`src/rtl/sonar_echo_detector.sv`:
```
// -----------------------------------------------------------------------------
// sonar_echo_detector
//
// Takes the signed Q15 FIR output, rectifies it and smooths it into an unsigned
// envelope. A ping-triggered state machine uses that envelope to report either
// a time-of-flight (samples from start to the first threshold crossing) or a
// timeout.
//
// Ports
//   clk           system clock
//   rst           asynchronous active-low reset
//   en            sample strobe (same strobe as the FIR)
//   y_in          signed FIR output, held stable between strobes
//   start         one-cycle ping trigger, restarts a measurement in any state
//   blank         samples after start during which echoes are ignored
//   timeout       sample count that ends a measurement with no echo (0 = max)
//   thr_hi        detect threshold on env
//   thr_lo        release threshold on env (hysteresis)
//   env           registered unsigned envelope
//   tof           captured count at detection, all-ones on timeout
//   valid         one-cycle pulse, tof updated by a detection
//   timeout_flag  one-cycle pulse, measurement ended without echo
//   busy          high while a measurement is in progress (BLANK/LISTEN/HOLD)
// -----------------------------------------------------------------------------
module sonar_echo_detector #(
   parameter int N  = 16,
   parameter int CW = 16,
   parameter int K  = 3
) (
   input  logic                clk,
   input  logic                rst,
   input  logic                en,
   input  logic signed [N-1:0] y_in,
   input  logic                start,
   input  logic [CW-1:0]       blank,
   input  logic [CW-1:0]       timeout,
   input  logic [N-1:0]        thr_hi,
   input  logic [N-1:0]        thr_lo,
   output logic [N-1:0]        env,
   output logic [CW-1:0]       tof,
   output logic                valid,
   output logic                timeout_flag,
   output logic                busy
);

   typedef enum logic [1:0] {
      S_IDLE   = 2'd0,
      S_BLANK  = 2'd1,
      S_LISTEN = 2'd2,
      S_HOLD   = 2'd3
   } state_t;

   state_t        state, state_nxt;
   logic [CW-1:0] cnt;
   logic [CW-1:0] cnt_inc;
   logic [CW-1:0] t_eff;
   logic [N-1:0]  env_nxt;
   logic          detect;
   logic          expire;

   // Magnitude of a signed sample; the most negative code has no positive
   // counterpart and is clamped to the largest positive value.
   function automatic logic [N-1:0] rectify(input logic signed [N-1:0] x);
      logic [N-1:0] mag;
      if (x == {1'b1, {(N-1){1'b0}}})
         mag = {1'b0, {(N-1){1'b1}}};
      else if (x[N-1])
         mag = ~x + 1'b1;
      else
         mag = x;
      return mag;
   endfunction

   // One-pole smoother: acc + (mag - acc) * 2^-K. The difference is carried
   // at N+1 bits so its sign survives, and the arithmetic shift floors toward
   // minus infinity, which lets the envelope decay all the way to zero. Both
   // operands are below 2^(N-1), so the sum never leaves that range.
   function automatic logic [N-1:0] smooth(input logic [N-1:0] acc,
                                           input logic [N-1:0] mag);
      logic signed [N:0] diff;
      logic signed [N:0] step;
      diff = $signed({1'b0, mag}) - $signed({1'b0, acc});
      step = diff >>> K;
      return acc + step[N-1:0];
   endfunction

   assign busy    = (state != S_IDLE);
   assign cnt_inc = (&cnt) ? cnt : cnt + 1'b1;
   assign t_eff   = (timeout == '0) ? '1 : timeout;
   assign env_nxt = smooth(env, rectify(y_in));

   // Next-state decisions use the count and envelope as they will be after
   // this strobe. The sample on which cnt reaches blank is already a listening
   // sample, so BLANK falls through to the LISTEN check on that strobe.
   always_comb begin
      state_nxt = state;
      detect    = 1'b0;
      expire    = 1'b0;
      if (start) begin
         state_nxt = S_BLANK;
      end else if (en) begin
         case (state)
            S_IDLE: state_nxt = S_IDLE;
            S_BLANK, S_LISTEN: begin
               if (cnt_inc >= t_eff) begin
                  expire    = 1'b1;
                  state_nxt = S_IDLE;
               end else if ((state == S_LISTEN) || (cnt_inc >= blank)) begin
                  if (env_nxt >= thr_hi) begin
                     detect    = 1'b1;
                     state_nxt = S_HOLD;
                  end else begin
                     state_nxt = S_LISTEN;
                  end
               end
            end
            S_HOLD: begin
               if (env_nxt < thr_lo)
                  state_nxt = S_IDLE;
            end
            default: state_nxt = S_IDLE;
         endcase
      end
   end

   always_ff @(posedge clk or negedge rst) begin
      if (!rst) begin
         state        <= S_IDLE;
         cnt          <= '0;
         env          <= '0;
         tof          <= '0;
         valid        <= 1'b0;
         timeout_flag <= 1'b0;
      end else begin
         state        <= state_nxt;
         valid        <= detect;
         timeout_flag <= expire;
         if (en)
            env <= env_nxt;
         if (start)
            cnt <= '0;
         else if (en && busy)
            cnt <= cnt_inc;
         if (detect)
            tof <= cnt_inc;
         else if (expire)
            tof <= '1;
      end
   end

endmodule
```
`config.mk`:
```
export PLATFORM = ihp-sg13g2
export DESIGN_NAME = sonar_echo_detector
export DESIGN_NICKNAME = d
export VERILOG_FILES = /design/src/rtl/sonar_echo_detector.sv
export SDC_FILE = /design/constraint.sdc
export NUM_CORES = 1
export LEC_CHECK = 0
export ABC_AREA = 1
export BUFFER_PORTS_ARGS = -buffer_cell sg13g2_buf_2
export CAP_MARGIN = 25
export CORE_MARGIN = 20
export CORE_UTILIZATION = 55
export CTS_BUF_LIST = sg13g2_buf_16
export DETAILED_ROUTE_END_ITERATION = 6
export PLACE_DENSITY = 0.8
export SYNTH_ARGS = -nofsm -noshare
export SYNTH_HDL_FRONTEND = slang
export SYNTH_SLANG_ARGS = --single-unit
export TNS_END_PERCENT = 20
```
`constraint.sdc`:
```
create_clock -name clk -period 5.53 [get_ports clk]
set_input_delay 1.3825 -clock clk [delete_from_list [all_inputs] [get_ports clk]]
set_output_delay 1.3825 -clock clk [all_outputs]
set_load 0.01 [all_outputs]
```
==> results.yml, run 1 <==
run_status:
  status: "finished clean"
yosys:
  synth.distinct_cells: 32
  synth_commonest_cells: "nand2_1 (204), inv_1 (120), nor2_1 (102)"
  synth_top_area_cell: "dfrbpq_1"
  synth_warnings: 1
  syn_nets: 928
  synth_cells: 844
  synth_flop_cell: "dfrbpq_1"
  ys_seq_elements: 52
  synth_top_area_frac: 0.2753
  syn_avg_cell_area_um2: 10.96
  yosys-top-cells-area: "dfrbpq_1 (28%), nand2_1 (16%), nor2_1 (8.0%), inv_1 (7.1%), xnor2_1 (6.1%)"
  yosysMostFrequentCell: "nand2_1"
  synth_area_um2: 9253
  ys_seq_area_frac: 0.2753
detailed_routing:
  ant_nets: 0
  drt_iter0_drc: 247
  dr_total_vias: 5404
  viasPerCell: 5.431
  dr.pass1.iters: 4
  drc: 0
  post_drt_wl_per_cell_um: 19.37
  wl_um: 19280
worst_setup_path:
  cp-end-kind: "register"
  cpMostUsedCell: "nand2_2"
  regToRegSetupSlack_ps: 1400
  r2r_cells: 41
  crit_path_start_kind: "input pin"
  slowest_delay_ps: 200
  r2r-end: "tof[3]"
  slowest_stage: "nand4_1"
  rr_startpoint: "cnt[0]"
  crit_fanout: 8
  path_buf_inv: 6
  arrival_ps: 5100
  cpLargestDelayFamily: "simple AND/OR/NAND/NOR gates"
  crit_type: "in -> reg"
  crit_required_ps: 5570
clock_tree:
  cts_buffers: 9
  cts_tree: "done"
  clk_latency_ps: 160
  cts_buffer_depth: 2
  clk_pin_slew_ps: 20
  cts.sinks: 52
  cts_root_buffer: "buf_16"
  h-tree-depth: 3
finish:
  fin_nets: 1077
  areaGrowthSynthToFinish_pct: 17.20
  final_cells: 995
  diodes: 0
  drive_gt1_frac: 0.1829
  num-fill-cells: 912
timing:
  finalMaxSlewViolations: 0
  grt_setup_unrepaired: "no"
  period_minus_slack_ps: 5057
  drv_fanout: 0
  clock_skew_ps: 5.211
  worstMarginPinSlew_ps: 343.7
  finalSetupViolCount: 0
  max_freq_ghz: 0.1977
  fin_crit_sh: 0.9145
  tns_ps: 0
  hold_viol: 0
  slew_headroom: 0.8629
run:
  max-cap-violations: 0
power_and_ir_drop:
  powerDensity_nw_per_um2: 254.7
  p_clk_frac: 0.128
  p_sw_frac: 0.4290
  power_leakage_uw: 0.3782
  power.total_uw: 2762
  comb_power_share: 0.598
  p_int_uw: 1577
  power.net_switching_uw: 1185
  ir_worst_vdd_mv: 8.685
  seq_power_share: 0.274
die:
  rows: 33
  die_x_um: 169.7
  taps: 0
  io_pins: 119
  die_h_um: 169.7
  start_util: 0.5745
  coreArea_um2: 16110
  dieArea_um2: 28800
global_routing:
  antenna_found_initial: 0
  grt.overflow.total: 0
  grt_start_max_net_pins: 9
  grt_pass1_wl_um: 30770
  grt_util_all_layers: 0.09112
  grt_pass1_vias: 5265
placed_design:
  gp_congestion: 0.5169
  port-buffer-count: 118
  dpl.hpwl_um: 16240
  post-place-cells: 975
worst_hold_path:
  hp-class: "reg -> reg"
  hp-start: "tof[10]"
  whs_path_depth: 2
  holdPathEnd: "tof[10]"
==> worst register-to-register path, delay by kind of cell (launching register included) <==
family / cells / stage delay, ps
and+or+nand+nor: 20 / 2220
buffers and inverters: 11 / 810
AOI/OAI and AO/OA: 10 / 790
DFF: 1 / 200
==> power groups by stage <==
stage / clock network (µW) / logic (µW) / registers (µW)
global placement: 0 / 1570 / 760
floorplan: 0 / 1230 / 762
CTS: 360 / 1610 / 758
finish: 354 / 1650 / 757
global route: 375 / 1880 / 769
detailed placement: 0 / 1590 / 761
==> per-stage QoR <==
| stage | area, µm² | hold WS, ps | worst slack, ps | utilization |
|---|---|---|---|---|
| after CTS | 10780 | 296.6 | 359.1 | 0.6696 |
| final | 10840 | 296.3 | 472.7 | 0.6733 |
| after global routing | 10840 | 315.6 | 8.970 | 0.6733 |
| after detailed placement | 10350 | 289.6 | 189.1 | 0.6429 |
| after global placement | 10350 | 288.1 | 332.8 | 0.6429 |
| after floorplan | 9253 | 289.5 | 795.8 | - |
==> worst max path at each step <==
stage,cells past startpoint,slack (ps),start,to
after floorplan,40,800,y_in[2],tof[0]
after global placement,39,330,y_in[1],tof[0]
after detailed placement,38,190,y_in[0],tof[3]
after CTS,39,360,y_in[0],tof[3]
after global routing,40,9,y_in[0],tof[3]
final,40,470,y_in[0],tof[3]
==> registers in the layout (all words and copies together) (netlist names) <==
name and cells:
timeout_flag 1, valid 1, env 16, state 2, tof 16, cnt 16
==> cell families after synthesis <==
| family | synth area share |
|---|---|
| flip-flops | 0.2753 |
| buffers and inverters | 0.09707 |
| AO/OA/AOI/OAI | 0.1235 |
| XOR/XNOR | 0.07373 |
| AND/OR/NAND/NOR | 0.4304 |
==> metal layers <==
layer   up-vias  routed length [µm]  GRT usage  share of wire
Metal1     3009                   -          -              -
Metal3       71                7683     0.1344           0.40
Metal2     2324               11240     0.2433           0.58
Metal4        0                 357          0          0.019
Metal5        -                   0          0              0
==> area by class of cell <==
type	count	area, µm²	area share
sequential	52	2547	0.2349
clock inverter	4	21.77	0.002008
inverter	123	675.0	0.06224
clock buffer	9	408.2	0.03764
timing repair buffer	160	1384	0.1277
multi-input combinational	647	5808	0.5356
==> timing repair <==
| item | in CTS | in global routing |
|---|---|---|
| hold buffers | 0 | 0 |
| hold endpoints to repair | 0 | 0 |
| endpoints found under the setup margin | 0 | 14 |
| resized for setup | 0 | 3 |
| setup buffers | 0 | 7 |
==> cell usage in the layout (no fill, tap or decap), types with 4 or more instances in the layout <==
cell type  count
nand2_1      204
inv_1        124
buf_2        123
nor2_1       102
nand3_1       59
dfrbpq_1      52
o21ai_1       47
xnor2_1       39
a21oi_1       39
buf_1         37
nand2_2       36
nand2b_1      30
nand4_1       19
a22oi_1       16
nor2b_1        9
buf_16         9
a21o_1         8
xor2_1         8
nor3_1         5
nor4_1         5
nor2_2         4
and2_1         4
(Power assumes the default switching activity.)
==> inputs of run 2 (changes only) <==
--- a/config.mk
+++ b/config.mk
@@ -5,14 +5,15 @@
 export SDC_FILE = /design/constraint.sdc
 export NUM_CORES = 1
 export LEC_CHECK = 0
-export ABC_AREA = 1
 export BUFFER_PORTS_ARGS = -buffer_cell sg13g2_buf_2
 export CAP_MARGIN = 25
 export CORE_MARGIN = 20
 export CORE_UTILIZATION = 55
 export CTS_BUF_LIST = sg13g2_buf_16
 export DETAILED_ROUTE_END_ITERATION = 6
-export PLACE_DENSITY = 0.8
+export PLACE_DENSITY = 0.77
+export REMOVE_ABC_BUFFERS = 1
+export SLEW_MARGIN = 20
 export SYNTH_ARGS = -nofsm -noshare
 export SYNTH_HDL_FRONTEND = slang
 export SYNTH_SLANG_ARGS = --single-unit
==> run 2 against run 1 <==
Via count is 45% higher. Critical path depth fell by 12. Utilization down 3.2 points. Critical endpoint is now tof[10]. Largest cell class unchanged.
==> results.yml, run 2 <==
run_status:
  status: "finished clean"
global_routing:
  antenna_found_initial: 0
  grt_util_all_layers: 0.09759
  grt_pass1_vias: 7243
  grt_start_max_net_pins: 9
  grt_pass1_wl_um: 43330
  grt.overflow.total: 0
yosys:
  yosysMostFrequentCell: "nor2_1"
  synth_area_um2: 12470
  synth_warnings: 1
  synth_top_area_cell: "dfrbpq_1"
  ys_seq_elements: 52
  synth_cells: 1071
  synth_top_area_frac: 0.2044
  synth_flop_cell: "dfrbpq_1"
  synth.distinct_cells: 37
  ys_seq_area_frac: 0.2044
  synth_commonest_cells: "nor2_1 (122), o21ai_1 (95), nand2_1 (94)"
  syn_avg_cell_area_um2: 11.64
  yosys-top-cells-area: "dfrbpq_1 (20%), nor2_1 (7.1%), o21ai_1 (6.9%), xnor2_1 (6.5%), nand2_1 (5.5%)"
detailed_routing:
  drt_iter0_drc: 421
  wl_um: 28050
  post_drt_wl_per_cell_um: 22.64
  dr.pass1.iters: 4
  ant_nets: 0
  drc: 0
  viasPerCell: 6.327
  dr_total_vias: 7839
die:
  io_pins: 119
  dieArea_um2: 36310
  taps: 0
  rows: 39
  start_util: 0.5629
  coreArea_um2: 22150
  die_h_um: 190.6
  die_x_um: 190.6
worst_setup_path:
  crit_fanout: 8
  cpMostUsedCell: "o21ai_1"
  rr_startpoint: "env[1]"
  crit_required_ps: 5570
  r2r_cells: 27
  cp-end-kind: "register"
  r2r-end: "tof[10]"
  startpoint: "y_in[1]"
  regToRegSetupSlack_ps: 1300
  slowest_stage: "or4_1"
  endpoint: "tof[10]"
  slowest_delay_ps: 260
  crit_path_start_kind: "input pin"
  crit_type: "in -> reg"
  arrival_ps: 5450
placed_design:
  dpl.hpwl_um: 22550
  post-place-cells: 1185
  gp_congestion: 0.5598
  preCtsSetupSlack_ps: -72.45
  dpl_cell_area_um2: 13370
  port-buffer-count: 118
timing:
  max_freq_ghz: 0.1848
  fin_crit_sh: 0.9786
  worst_hold_slack_ps: 329.4
  worstMarginPinSlew_ps: 450.6
  fin_ws_ps: 118.5
  clock_skew_ps: 3.469
  hold_viol: 0
  drv_fanout: 0
  finalSetupViolCount: 0
  period_minus_slack_ps: 5412
  slew_headroom: 0.8203
  finalMaxSlewViolations: 0
clock_tree:
  cts_root_buffer: "buf_16"
  h-tree-depth: 3
  clk_pin_slew_ps: 20
  cts_hold_buf: 0
  cts_buffer_depth: 2
  cts_tree: "done"
  clk_latency_ps: 160
  cts_buffers: 9
  cts.sinks: 52
finish:
  drive_gt1_frac: 0.1396
  num-fill-cells: 1229
  areaGrowthSynthToFinish_pct: 13.97
  multi_input_area_um2: 8887
  seq_area_um2: 2547
  fin_nets: 1321
  layout_common_cells: "buf_2 (132), nor2_1 (121), buf_1 (110)"
  diodes: 0
  reg_top3: "cnt: 16 flops, env: 16 flops, tof: 16 flops"
  final_common_cell: "buf_2"
  final_cells: 1239
  fin_area_um2: 14210
run:
  max-cap-violations: 0
worst_hold_path:
  hp-class: "reg -> reg"
  whs_path_depth: 2
-- run 2: changes by cell type in the layout (fill, tap and decap cells not counted), moves of 20 or more --
| cell | previous run | this run |
|---|---|---|
| nand2_1 | 204 | 92 |
| buf_1 | 37 | 110 |
| inv_1 | 124 | 57 |
| o21ai_1 | 47 | 95 |
| nor3_1 | 5 | 47 |
| and2_1 | 4 | 44 |
| or2_1 | 1 | 41 |
| nand2_2 | 36 | 3 |
| a21oi_1 | 39 | 68 |
| a221oi_1 | 3 | 30 |
| mux2_1 | 0 | 23 |
| nand3_1 | 59 | 39 |
-- run 2: worst max-delay path, delay by kind of cell --
family	cells	cell delay (ps)
AO/OA/AOI/OAI	9	1330
AND/OR/NAND/NOR	9	1360
buffers and inverters	6	680
XOR/XNOR	3	510
multiplexers	1	170
-- run 2: timing repair --
item,CTS,global route
setup buffers,0,41
setup endpoints to repair,0,19
gates resized for setup,0,22
-- run 2: routing by layer --
metal	GRT usage	wire, µm
Metal2	0.2346	14160
Metal3	0.1635	12880
Metal4	0	1008
Metal5	0	0
-- run 2: worst min-delay path by stage --
stage	start	endpoint	slack, ps
floorplan	cnt[8]	cnt[8]	290
global placement	cnt[8]	cnt[8]	300
detailed placement	cnt[8]	cnt[8]	310
CTS	cnt[3]	cnt[3]	330
global route	cnt[8]	cnt[8]	360
finish	cnt[3]	cnt[3]	330
-- run 2: area by class of cell --
class	instances	area share
Multi-Input combinational cell	875	0.6255
Sequential cell	52	0.1793
Timing Repair Buffer	245	0.1442
Clock buffer	9	0.02873
Inverter	54	0.02081
Clock inverter	4	0.001532
-- run 2: cells by family after synthesis --
family	after synthesis	synth area share
simple gates	542	0.3936
compound gates	242	0.2002
buf+inv	144	0.08893
xor+xnor	67	0.07801
flops	52	0.2044
mux	24	0.03493
-- run 2: per-stage QoR --
stage                 util  TNS (ps)
floorplan                -     -2039
global placement    0.6035    -12.47
detailed placement  0.6035    -788.8
CTS                 0.6229         0
global route        0.6415     -2238
finish              0.6415         0
Power of run 2 is not shown: default switching activity piles up to over one toggle a cycle in this logic, so the estimate is an artifact.
==> inputs of run 3 (changes only) <==
--- a/config.mk
+++ b/config.mk
@@ -5,13 +5,15 @@
 export SDC_FILE = /design/constraint.sdc
 export NUM_CORES = 1
 export LEC_CHECK = 0
+export ABC_AREA = 1
 export BUFFER_PORTS_ARGS = -buffer_cell sg13g2_buf_2
 export CAP_MARGIN = 25
 export CORE_MARGIN = 20
 export CORE_UTILIZATION = 55
 export CTS_BUF_LIST = sg13g2_buf_16
+export CTS_CLUSTER_SIZE = 7
 export DETAILED_ROUTE_END_ITERATION = 6
-export PLACE_DENSITY = 0.77
+export PLACE_DENSITY = 0.8
 export REMOVE_ABC_BUFFERS = 1
 export SLEW_MARGIN = 20
 export SYNTH_ARGS = -nofsm -noshare
==> run 3 against run 2 <==
Critical path depth rose by 19. Die area is 21% lower. Non-clock buffer count fell by 62. Hold slack lost 33 ps. Utilization increased by 4.4 points. Global-route usage is 0.23 points lower. Via count shrank 28%. Clock skew down 1.2 ps. Register-to-register slack gained 240 ps. Critical path type unchanged. Highest routed layer unchanged.
==> results.yml, run 3 (same netlist as run 1, synthesis figures left out) <==
die:
  start_util: 0.5745
  die_h_um: 169.7
  die_x_um: 169.7
  coreArea_um2: 16110
  taps: 0
  rows: 33
  dieArea_um2: 28800
  io_pins: 119
placed_design:
  gp_congestion: 0.5346
  dpl.hpwl_um: 16760
  post-place-cells: 975
  port-buffer-count: 118
  dpl_cell_area_um2: 10350
worst_setup_path:
  cp-end-kind: "register"
  crit_type: "in -> reg"
  arrival_ps: 5340
  slowest_delay_ps: 160
  endpoint: "tof[1]"
  crit_fanout: 7
  cpMostUsedCell: "buf_1"
  crit_required_ps: 5570
  r2r_cells: 41
  r2r-end: "tof[5]"
  startpoint: "y_in[1]"
  regToRegSetupSlack_ps: 1540
  rr_startpoint: "cnt[0]"
  slowest_stage: "o21ai_1"
  crit_path_start_kind: "input pin"
finish:
  areaGrowthSynthToFinish_pct: 19.37
  reg_top3: "cnt: 16 flops, env: 16 flops, tof: 16 flops"
  final_common_cell: "nand2_1"
  layout_common_cells: "nand2_1 (202), buf_2 (127), inv_1 (123)"
  fin_nets: 1100
  final_cells: 1018
  drive_gt1_frac: 0.1896
  fin_area_um2: 11050
  diodes: 0
global_routing:
  grt_start_max_net_pins: 9
  grt.overflow.total: 0
  grt_pass1_vias: 5601
  grt_util_all_layers: 0.09532
  antenna_found_initial: 0
  grt_pass1_wl_um: 32550
detailed_routing:
  dr_total_vias: 5642
  wl_um: 20590
  wl_metal3_um: 9089
  wl_metal4_um: 941
  viasPerCell: 5.542
  drt_iter0_drc: 289
  drc: 0
  ant_nets: 0
  dr.pass1.iters: 5
  wirelength_metal2_um: 10560
  post_drt_wl_per_cell_um: 20.23
clock_tree:
  cts_tree: "done"
  clk_pin_slew_ps: 20
  cts_buffer_depth: 2
  h-tree-depth: 3
  cts.sinks: 52
  cts_root_buffer: "buf_16"
  cts_buffers: 9
  clk_latency_ps: 160
timing:
  period_minus_slack_ps: 5298
  hold_viol: 0
  worst_hold_slack_ps: 296.2
  clock_skew_ps: 2.249
  finalMaxSlewViolations: 0
  finalSetupViolCount: 0
  max_freq_ghz: 0.1888
  fin_crit_sh: 0.9580
  slew_headroom: 0.8744
  drv_fanout: 0
  worstMarginPinSlew_ps: 314.9
run:
  max-cap-violations: 0
power_and_ir_drop:
  power.total_uw: 2794
  powerDensity_nw_per_um2: 252.9
  ir_worst_vdd_mv: 9.364
  power_leakage_uw: 0.3674
run_status:
  status: "finished clean"
worst_hold_path:
  hp-class: "reg -> reg"
## run 3: cell types whose count changed in the layout (fill, tap and decap cells not counted), sizes merged, moves of 17 or more
cell,delta
nor3,-40
a221oi,-27
or2,-40
nor4,-28
o21ai,-48
nand3,+20
nor2,-17
and2,-42
nand2,+145
buf,-62
inv,+69
mux2,-24
xnor2,-17
a21oi,-30
## run 3: final cells by class
class | count | area, µm²
Multi-Input combinational cell | 647 | 5833
Fill cell | 899 | 5060
Sequential cell | 52 | 2547
Timing Repair Buffer | 183 | 1559
Inverter | 123 | 676.8
Clock buffer | 9 | 408.2
Clock inverter | 4 | 21.77
## run 3: critical path, delay by kind of cell
| family | cells | cell delay, ps |
|---|---|---|
| buffers and inverters | 17 | 1310 |
| AOI/OAI and AO/OA | 4 | 490 |
| and+or+nand+nor | 23 | 1750 |
| xor gates and xnor gates | 3 | 400 |
## run 3: through the flow
step	util	TNS [ps]	setup WS [ps]
3_5_place_dp	0.6429	0	104.7
2_1_floorplan	-	-5401	-342.4
3_3_place_gp	0.6429	0	313.0
5_1_grt	0.6858	-1944	-141.3
4_1_cts	0.6696	0	272.0
6_report	0.6858	0	232.2
## run 3: timing repair
item	in CTS	in global routing
gates resized for setup	0	15
hold buffers	0	0
setup buffers	0	30
setup endpoints to repair	0	17
## run 3: report_power, final
| group | switching [µW] | internal [µW] | total (µW) |
|---|---|---|---|
| Combinational | 1030 | 650 | 1680 |
| Clock | 116 | 239 | 355 |
| Sequential | 72.0 | 686 | 758 |
## run 3: routing by layer
| layer | vias to the layer above | part of all wire | GRT usage |
|---|---|---|---|
| Metal5 | - | 0 | 0 |
| Metal4 | 0 | 0.046 | 0 |
| Metal3 | 146 | 0.44 | 0.1567 |
| Metal2 | 2443 | 0.51 | 0.2334 |
| Metal1 | 3053 | - | - |
## run 3: how the worst min path moves through the flow
| stage | from | cells past startpoint | slack (ps) | to |
|---|---|---|---|---|
| global route | tof[13] | 2 | 310 | tof[13] |
| finish | tof[9] | 2 | 300 | tof[9] |
| CTS | tof[9] | 2 | 300 | tof[9] |
| detailed placement | tof[9] | 2 | 290 | tof[9] |
| floorplan | state[1] | 2 | 290 | state[1] |
| global placement | tof[10] | 2 | 290 | tof[10] |
